$ cat src/rtl/core_pkg.sv
// Shared core definitions: instruction opcodes, field positions, front-end state
// encoding and source register-file selection for the fetch/decode stage.
package core_pkg;

  localparam int unsigned XLEN  = 32;
  localparam int unsigned OP_W  = 6;
  localparam int unsigned REG_W = 5;
  localparam int unsigned OFF_W = 16;
  localparam int unsigned NREG  = 32;

  // Instruction field positions
  localparam int unsigned OP_MSB  = 31;
  localparam int unsigned OP_LSB  = 26;
  localparam int unsigned RD_MSB  = 25;
  localparam int unsigned RD_LSB  = 21;
  localparam int unsigned RS_MSB  = 20;
  localparam int unsigned RS_LSB  = 16;
  localparam int unsigned RT_MSB  = 15;
  localparam int unsigned RT_LSB  = 11;
  localparam int unsigned OFF_MSB = 15;
  localparam int unsigned OFF_LSB = 0;

  // Opcodes shared with the execute stage
  localparam logic [OP_W-1:0] OP_ADD  = 6'd0;
  localparam logic [OP_W-1:0] OP_SUB  = 6'd1;
  localparam logic [OP_W-1:0] OP_AND  = 6'd2;
  localparam logic [OP_W-1:0] OP_OR   = 6'd3;
  localparam logic [OP_W-1:0] OP_SLL  = 6'd4;
  localparam logic [OP_W-1:0] OP_SRL  = 6'd5;
  localparam logic [OP_W-1:0] OP_ADDI = 6'd6;
  localparam logic [OP_W-1:0] OP_SLT  = 6'd7;
  localparam logic [OP_W-1:0] OP_BEQ  = 6'd8;
  localparam logic [OP_W-1:0] OP_BNE  = 6'd9;
  localparam logic [OP_W-1:0] OP_J    = 6'd10;
  localparam logic [OP_W-1:0] OP_JAL  = 6'd11;
  localparam logic [OP_W-1:0] OP_JALR = 6'd12;
  localparam logic [OP_W-1:0] OP_LW   = 6'd13;
  localparam logic [OP_W-1:0] OP_SW   = 6'd14;
  localparam logic [OP_W-1:0] OP_FLW  = 6'd15;
  localparam logic [OP_W-1:0] OP_FSW  = 6'd16;
  localparam logic [OP_W-1:0] OP_FADD = 6'd17;
  localparam logic [OP_W-1:0] OP_FSUB = 6'd18;
  localparam logic [OP_W-1:0] OP_FMUL = 6'd19;
  localparam logic [OP_W-1:0] OP_FDIV = 6'd20;
  localparam logic [OP_W-1:0] OP_FEQ  = 6'd21;
  localparam logic [OP_W-1:0] OP_FLT  = 6'd22;
  localparam logic [OP_W-1:0] OP_FBEQ = 6'd23;
  localparam logic [OP_W-1:0] OP_FBNE = 6'd24;
  localparam logic [OP_W-1:0] OP_FTOI = 6'd25;
  localparam logic [OP_W-1:0] OP_ITOF = 6'd26;

  typedef enum logic [1:0] {
    FETCH  = 2'd0,
    REPLAY = 2'd1,
    RUN    = 2'd2
  } fd_state_e;

  // Write-back request into one register file
  typedef struct packed {
    logic             we;
    logic [REG_W-1:0] addr;
    logic [XLEN-1:0]  data;
  } wb_t;

  // Float arithmetic, compares, float branches and FTOI read source 1 from the float file
  function automatic logic src1_fmode(input logic [OP_W-1:0] op);
    logic f;
    f = 1'b0;
    case (op)
      OP_FADD, OP_FSUB, OP_FMUL, OP_FDIV,
      OP_FEQ, OP_FLT, OP_FBEQ, OP_FBNE,
      OP_FTOI: f = 1'b1;
      default: f = 1'b0;
    endcase
    return f;
  endfunction

  // Only two-operand float ops read source 2 from the float file; memory data stays int
  function automatic logic src2_fmode(input logic [OP_W-1:0] op);
    logic f;
    f = 1'b0;
    case (op)
      OP_FADD, OP_FSUB, OP_FMUL, OP_FDIV,
      OP_FEQ, OP_FLT, OP_FBEQ, OP_FBNE: f = 1'b1;
      default: f = 1'b0;
    endcase
    return f;
  endfunction

endpackage

$ cat src/rtl/fetch_decode_regfile_2r1w.sv
// 32x32 register file with two combinational read ports, one write port and
// write-through bypass; ZERO_R0 makes entry 0 a hard zero.
module regfile_2r1w
  import core_pkg::*;
#(
  parameter bit ZERO_R0 = 1'b0
) (
  input  logic             clk,
  input  logic             rstn,
  input  wb_t              wb,
  input  logic [REG_W-1:0] raddr1,
  input  logic [REG_W-1:0] raddr2,
  output logic [XLEN-1:0]  rdata1,
  output logic [XLEN-1:0]  rdata2
);

  logic [XLEN-1:0] regs [NREG];
  logic            wr_ok_c;

  // Writes to a hard-zero r0 are dropped, which also keeps them out of the bypass
  assign wr_ok_c = wb.we && !(ZERO_R0 && (wb.addr == '0));

  always_ff @(posedge clk or negedge rstn) begin
    if (!rstn) begin
      for (int unsigned i = 0; i < NREG; i++) begin
        regs[i] <= '0;
      end
    end else if (wr_ok_c) begin
      regs[wb.addr] <= wb.data;
    end
  end

  always_comb begin
    rdata1 = regs[raddr1];
    rdata2 = regs[raddr2];
    if (wr_ok_c && (wb.addr == raddr1)) rdata1 = wb.data;
    if (wr_ok_c && (wb.addr == raddr2)) rdata2 = wb.data;
  end

endmodule

$ cat src/rtl/fetch_decode.sv
// Fetch/decode front end: PC and replay FSM, instruction field split, int/float
// operand read. Optional issue counter enabled by FETCH_DECODE_COUNT_EN.
module fetch_decode
  import core_pkg::*;
#(
  parameter int unsigned IMEM_AW = 14
) (
  input  logic                clk,
  input  logic                rstn,
  output logic [IMEM_AW-1:0]  imem_addr,
  input  logic [XLEN-1:0]     imem_rdata,
  output logic                enable,
  output logic [OP_W-1:0]     opecode,
  output logic [REG_W-1:0]    rd_no,
  output logic [REG_W-1:0]    rs_no,
  output logic [REG_W-1:0]    rt_no,
  output logic [OFF_W-1:0]    offset,
  output logic [XLEN-1:0]     pc,
  output logic [XLEN-1:0]     rs,
  output logic [XLEN-1:0]     rt,
  output logic                fmode1,
  output logic                fmode2,
  input  logic                stop,
  input  logic                pcenable,
  input  logic [XLEN-1:0]     next_pc,
  input  logic                wenable,
  input  logic                wfmode,
  input  logic [REG_W-1:0]    wreg,
  input  logic [XLEN-1:0]     wdata,
  output logic [XLEN-1:0]     inst_count
);

  fd_state_e       state, state_next;
  logic [XLEN-1:0] pc_next;
  logic            redirect_c;
  logic            advance_c;

  // State, PC and enable register
  always_ff @(posedge clk or negedge rstn) begin
    if (!rstn) begin
      state  <= FETCH;
      pc     <= '0;
      enable <= 1'b0;
    end else begin
      state  <= state_next;
      pc     <= pc_next;
      enable <= (state_next != FETCH);
    end
  end

  // Next state / next PC; a taken redirect overrides stop and forces a replay slot
  always_comb begin
    state_next = state;
    pc_next    = pc;
    redirect_c = 1'b0;
    advance_c  = 1'b0;
    case (state)
      FETCH:  state_next = REPLAY;
      REPLAY: state_next = RUN;
      RUN: begin
        state_next = RUN;
        if (!stop) begin
          advance_c = 1'b1;
          pc_next   = pc + 32'd4;
        end
      end
      default: state_next = FETCH;
    endcase
    if ((state != FETCH) && pcenable && (next_pc != pc)) begin
      redirect_c = 1'b1;
      advance_c  = 1'b0;
      state_next = REPLAY;
      pc_next    = next_pc;
    end
  end

  // Synchronous memory is addressed with the PC of next cycle's presented word
  assign imem_addr = pc_next[IMEM_AW+1:2];

  assign opecode = imem_rdata[OP_MSB:OP_LSB];
  assign rd_no   = imem_rdata[RD_MSB:RD_LSB];
  assign rs_no   = imem_rdata[RS_MSB:RS_LSB];
  assign rt_no   = imem_rdata[RT_MSB:RT_LSB];
  assign offset  = imem_rdata[OFF_MSB:OFF_LSB];

  assign fmode1 = src1_fmode(opecode);
  assign fmode2 = src2_fmode(opecode);

  wb_t             int_wb, flt_wb;
  logic [XLEN-1:0] int_rs, int_rt, flt_rs, flt_rt;

  assign int_wb = '{we: wenable && !wfmode, addr: wreg, data: wdata};
  assign flt_wb = '{we: wenable &&  wfmode, addr: wreg, data: wdata};

  regfile_2r1w #(.ZERO_R0(1'b1)) u_int_rf (
    .clk    (clk),
    .rstn   (rstn),
    .wb     (int_wb),
    .raddr1 (rs_no),
    .raddr2 (rt_no),
    .rdata1 (int_rs),
    .rdata2 (int_rt)
  );

  regfile_2r1w #(.ZERO_R0(1'b0)) u_flt_rf (
    .clk    (clk),
    .rstn   (rstn),
    .wb     (flt_wb),
    .raddr1 (rs_no),
    .raddr2 (rt_no),
    .rdata1 (flt_rs),
    .rdata2 (flt_rt)
  );

  assign rs = fmode1 ? flt_rs : int_rs;
  assign rt = fmode2 ? flt_rt : int_rt;

`ifdef FETCH_DECODE_COUNT_EN
  // Counts instructions actually issued to execute; wraps naturally
  always_ff @(posedge clk or negedge rstn) begin
    if (!rstn) begin
      inst_count <= '0;
    end else if (advance_c) begin
      inst_count <= inst_count + 32'd1;
    end
  end
`else
  assign inst_count = '0;
`endif

endmodule

$ cat config.mk
export PLATFORM = asap7
export DESIGN_NAME = fetch_decode
export DESIGN_NICKNAME = d
export VERILOG_FILES = /design/src/rtl/core_pkg.sv /design/src/rtl/fetch_decode_regfile_2r1w.sv /design/src/rtl/fetch_decode.sv
export SDC_FILE = /design/constraint.sdc
export NUM_CORES = 2
export LEC_CHECK = 0
export BUFFER_PORTS_ARGS = -buffer_cell BUFx2_ASAP7_75t_R
export CORE_MARGIN = 1
export CORE_UTILIZATION = 50
export CORNER = WC
export CTS_CLUSTER_DIAMETER = 10
export DETAILED_ROUTE_END_ITERATION = 7
export GPL_TIMING_DRIVEN = 0
export PLACE_DENSITY = 0.69
export SETUP_SLACK_MARGIN = 2.0
export SLEW_MARGIN = 10
export SYNTH_ARGS = -nofsm -noshare
export SYNTH_HDL_FRONTEND = slang
export SYNTH_SLANG_ARGS = --single-unit
$ cat constraint.sdc
# times in ps, capacitances in fF
create_clock -name clk -period 560 [get_ports clk]
set_input_delay 28 -clock clk [delete_from_list [all_inputs] [get_ports clk]]
set_output_delay 28 -clock clk [all_outputs]
set_load 1 [all_outputs]
After elaboration in Yosys (flattened, before gate mapping)
Memories as Yosys holds them, arrays and structs flattened.
Index checks and enable logic that the tools add are counted.
{ "totals": {"rom_bits": 64, "regBits": 2083, "inputBits": 107, "out_inout_bits": 182, "n_memories": 2, "word_cells": 132} }
{ "op_classes": {"muxes": 29, "n_eq_ne": 6, "n_reduce_logical": 19, "order_cmp": 4, "addsub": 1, "n_bitwise": 3} }
{ "mem_list": {"columns": ["memory", "words", "width", "read_ports", "rd_clocked_by_memory_dff", "wr", "line_no", "text"], "rows": [
  ["(name not given)", 32, 1, 1, 0, 0, "core_pkg.sv:69", "case (op)"],
  ["(name not given)", 32, 1, 1, 0, 0, "core_pkg.sv:82", "case (op)"]
]} }
{ "op_table": {"columns": ["cell", "count"], "rows": [
  ["1024-bit bitwise mux", 2],
  ["32-bit binary-select mux with 5-bit select", 4],
  ["32-bit 2-to-1 mux", 18],
  ["32-bit demux with 5-bit select", 1],
  ["32-bit by 3-bit adder with 32-bit output (second input constant)", 1],
  ["32-bit inequality test", 1],
  ["6-bit >= comparator (second input constant)", 3],
  ["5-bit inverter with 6-bit output", 3],
  ["5-bit == test", 2],
  ["1-bit logical AND", 10],
  ["6-bit by 1-bit < comparator with 1-bit output (second input constant)", 1],
  ["2-bit nonzero test", 3],
  ["5-bit zero test", 1],
  ["2-bit one-hot mux with 2 select lines", 1],
  ["2-bit by 1-bit == test with 1-bit output (second input constant)", 1],
  ["2-bit == test (second input constant)", 1],
  ["1-bit zero test", 2],
  ["2-bit zero test", 1],
  ["1-bit 2-to-1 mux", 2],
  ["2-bit 2-to-1 mux", 1],
  ["2-bit by 1-bit inequality test with 1-bit output (second input constant)", 1],
  ["2-bit AND reduction", 1],
  ["2-bit OR reduction", 1]
]} }

Logic depth before layout (Yosys ltp)
{ "depth": {"word_depth": 6, "mapped_depth": 12, "mapped_depth_nobuf": 7} }

Hierarchy
From an unflattened synthesis, not the netlist that was laid out.
{ "unflattened": {"cells_unflattened": 14481, "hier_area_um2": 1888.474} }
{ "by_module_without_submodules": {"columns": ["module", "seq_area_each_um2", "cells_per_inst", "n_inst", "area_each_um2"], "rows": [
  ["regfile_2r1w at u_flt_rf", 388.178, 7061, 1, 918.044],
  ["regfile_2r1w at u_int_rf", 376.047, 6915, 1, 914.516],
  ["fetch_decode", 13.268, 505, 1, 55.914]
]} }

Worst setup path after synthesis
No wires, ideal clock.
{ "synth_timing": {"path_type": "register -> output", "startpoint": "register pc[4]", "endpoint": "output port imem_addr[13]", "path_slack_ps": -32.3, "t_arrival_ps": 564.3, "n_path_buf": 1, "required_time_ps": 532.0, "stages_incl_launch_ff": 9, "path_cell_list": "DFFASRHQNx1 OR4x1 OR4x1 OR5x1 OR4x1 XNOR2x1 AND2x2 AO21x1 BUFx2"} }
{ "synth_via": {"elab_chain_len": 4, "word_cells_on_any_way": 6, "classes_between": "add/sub (1); eq/ne (1); mux (3); reduce/logical (1)"} }
{ "synth_lines": {"columns": ["item", "line_no", "text"], "rows": [
  ["start, declared", "fetch_decode.sv:18", "output logic [XLEN-1:0] pc,"],
  ["start signal, assigned", "fetch_decode.sv:46", "pc <= pc_next;"],
  ["32-bit by 3-bit adder with 32-bit output", "fetch_decode.sv:64", "pc_next = pc + 32'd4;"],
  ["32-bit 2-to-1 mux", "fetch_decode.sv:62", "if (!stop) begin"],
  ["32-bit 2-to-1 mux", "fetch_decode.sv:57", "case (state)"],
  ["32-bit 2-to-1 mux *", "fetch_decode.sv:69", "if ((state != FETCH) && pcenable && (next_pc != pc)) begin"],
  ["end, declared", "fetch_decode.sv:10", "output logic [IMEM_AW-1:0] imem_addr,"]
]} }
Mark *: on every way between the ends. The rest lies on a longest branch, timed or not. The select of a mux whose other input is x is not followed.

Worst setup path in the final report
{ "layout_timing": {"startpoint": "input port imem_rdata[16]", "endpoint": "output port rs[22]"} }
{ "layout_via": {"elab_chain_len": 6, "word_cells_on_any_way": 13, "classes_between": "eq/ne (1); mux (9); bitwise (1); reduce/logical (2)"} }
{ "layout_lines": {"columns": ["item", "line_no", "text"], "rows": [
  ["start, declared", "fetch_decode.sv:11", "input logic [XLEN-1:0] imem_rdata,"],
  ["5-bit inverter with 6-bit output (not written as such)", "fetch_decode_regfile_2r1w.sv:34", "rdata1 = regs[raddr1];"],
  ["32-bit binary-select mux with 5-bit select", "fetch_decode_regfile_2r1w.sv:34", null],
  ["32-bit 2-to-1 mux (not written as such) (2 in a row)", "fetch_decode_regfile_2r1w.sv:34", null],
  ["32-bit 2-to-1 mux", "fetch_decode_regfile_2r1w.sv:36", "if (wr_ok_c && (wb.addr == raddr1)) rdata1 = wb.data;"],
  ["32-bit 2-to-1 mux *", "fetch_decode.sv:115", "assign rs = fmode1 ? flt_rs : int_rs;"],
  ["end, declared", "fetch_decode.sv:19", "output logic [XLEN-1:0] rs,"]
]} }
Marks and branches as above.

==> impl_metrics.ini <==
[run_status]
status = finished with violations
violations = negative setup slack

[synthesis]
netlist_area_um2 = 1880
synth_area_leader_cell = DFFASRHQNx1
netlist.area_leader.share_pct = 41.3
yosysWarnings = 1
ys_seq_area_share_pct = 41.3
synth_area_leaders = DFFASRHQNx1 (41%), AO21x1 (12%), OA211x2 (10%)
syn_avg_cell_area_um2 = 0.131
synth_cells = 14300
synthArstFlopShare_pct = 100
synth_cell_types = 43
synthFlopType = DFFASRHQNx1
synth-seq-cells = 2051

[sta]
period_share_pct = 148
worst_slack_ps = -268
worst_pin_slew_ps = 249
maxSlewHeadroom_pct = 22.3
fin_crit_ps = 828
timing.fmax_mhz = 1210
rsz0062_at_grt = true
setup_violations = 202
final_hold_viol_count = 0
maxSlewViolCount = 0
clock_skew_ps = 7.16

[floorplan]
die_w_um = 63.3
die_h_um = 63.3
die_area_um2 = 4010
initial_core_util_pct = 50.3
io_pins = 289
core_um2 = 3740
rows = 226

[placed_design]
place_ws_ps = -330
dp_hpwl_mm = 78.7
port_buffers = 198
gp_congestion = 0.895

[critical_path]
r2r_start = pc[5]
critical_path.max_fanout = 10
crit_type = primary input to primary output
rr_worst_depth = 11
startpoint = imem_rdata[16]
required_ps = 532
cp-end-kind = primary output
critPathCapture = rs[22]
r2r-end = pc[20]
arrival_ps = 800
r2r_slack_ps = -47
startpoint_type = primary input

[finish]
final_util_pct = 58.2
fillers = 20500
area_delta_synth_final_pct = 15.7
fin_nets = 17600
layout-drive-gt1-share_pct = 30.5
multi_input_area_um2 = 942
area.sequential_um2 = 777
antenna_cells = 0

[clocking]
clock-sinks = 2051
cts_buffer_depth = 4
root_buffer = BUFx16f
cts_made_buffers = 147
h-tree-depth = 4
path_clk_slew_ps = 21
insertion_delay_ps = 185
cts_tree = done

[min_path]
min-delay-start = next_pc[6]
hp-class = primary input to register

[drt]
routedWlPerCell_um = 5.91
dr.pass1.iters = 7
drt_first_iter_violations = 8872
drt-total-wl_mm = 108
drt-vias-per-instance = 10.6
drtAntennaViolNets = 0
vias = 194000
drcViolationCount = 0

[job]
cap_viol_max_count = 0

[global_routing]
grt_pass1_wl_mm = 132
grt_overflow = 0
grt_max_degree = 64
grt_pass1_vias = 144000
track_usage_pct = 30.3

[power]
powerDensity_nw_per_um2 = 5760
power_leakage_uw = 21.1
p_total_uw = 12500
ir_drop_mv = 3.02
[cells in the final DEF, fill, tap and decap left out, drive strengths merged, types with 2 or more instances in the layout]
cell type	instances
AND3	171
NAND2	1611
TIEHI	2051
AND2	329
OAI21	28
DFFASRHQN	2051
AO221	49
OR5	30
OA211	1657
BUF	2682
XNOR2	43
AO33	46
TIELO	32
INV	931
AND5	4
OA222	8
NOR3	2
AO32	14
OA22	9
OR3	146
AND4	34
OA21	188
AO22	5
CKINVDC	26
NOR2	2093
OR4	400
AOI211	112
OAI22	29
AOI21	54
AO21	2524
OR2	215
[power by group]
part	switching (uW)	leakage [uW]	internal, uW	total, uW
sequential	782	5.62	4070	4860
clock	1530	1.74	2300	3830
combinational	1980	13.7	1840	3840
total	4290	21.1	8220	12500
[worst min path at each step]
stage	to	cells after the start	slack [ps]
global placement	pc[21]	2	68
floorplan	enable	0	-0.2
finish	pc[6]	7	17
global route	u_flt_rf.regs[982]	4	11
CTS	u_flt_rf.regs[982]	4	0.2
detailed placement	pc[23]	1	45
[kinds of logic (layout without fill, tap and decap cells)]
logic type      after synthesis  after routing  share of synthesized area (%)
simple gates               5035           5035                           23.8
other cells                   2           2083                        0.00465
xor+xnor                     43             43                          0.367
compound gates             4725           4725                           25.8
flops                      2051           2051                           41.3
buf+inv                    2482           3639                           8.67
[metrics by stage]
stage | cell area, um2 | std cells | TNS (ps) | hold WS, ps
detailed placement | 2020 | 17300 | -21409 | 45.2
CTS | 2160 | 18200 | -13842 | 0.185
global route | 2180 | 18300 | -14498 | 11.3
floorplan | 1970 | 16400 | -19.3 | -0.248
finish | 2180 | 18300 | -17167 | 17.3
global placement | 2010 | 17300 | - | 67.7
[worst max-delay path: stages]
cell and delay (ps):
BUFx6f 29, INVx2 46, BUFx3 90, BUFx3 101, BUFx3 101, AO21x1 71, AOI21x1 21, OA211x2 54
OR3x1 75, OA211x2 90, BUFx3 38
[cells in the mapped netlist, types with 30 or more instances]
library cell and count:
AO21x1 2524, NOR2x1 2092, DFFASRHQNx1 2051, OA211x2 1657, NAND2x1 1610, BUFx2 1362
INVx1 875, OR4x1 400, AND2x2 326, OR2x2 215, OA21x2 188, AND3x1 171
BUFx3 157, OR3x1 146, AOI211x1 112, AOI21x1 54, AO221x1 49, AO33x2 46
BUFx4f 45, XNOR2x2 42, AND4x1 34, OR5x1 30
[sequential cells by signal, indices dropped and copies added (netlist names)]
register,count
state,2
u_flt_rf.regs,1024
u_int_rf.regs,992
pc,32
enable,1
[metal layers]
| layer | wire length (um) | track usage [%] |
|---|---|---|
| M3 | 40400 | 49.0 |
| M7 | 871 | 1.44 |
| M5 | 11900 | 18.8 |
| M4 | 27400 | 29.3 |
| M6 | 4980 | 6.83 |
| M2 | 22300 | 51.8 |
[layout make-up]
type,instances,area share [%]
Clock buffer,188,3.22
Multi-Input combinational cell,9803,43.3
Tie cell,2083,4.19
Tap cell,680,0.911
Sequential cell,2051,35.7
Inverter,881,1.80
Clock inverter,76,0.656
Timing Repair Buffer,948,4.04
Buffer,1546,6.18
[repair_timing]
action	4_1_cts	5_1_grt
hold buffers	355	0
pin swaps	310	185
endpoints found under the setup margin	104	193
cloned	1	10
setup buffers	261	93
hold endpoints to repair	1343	0
(Power assumes the default switching activity.)
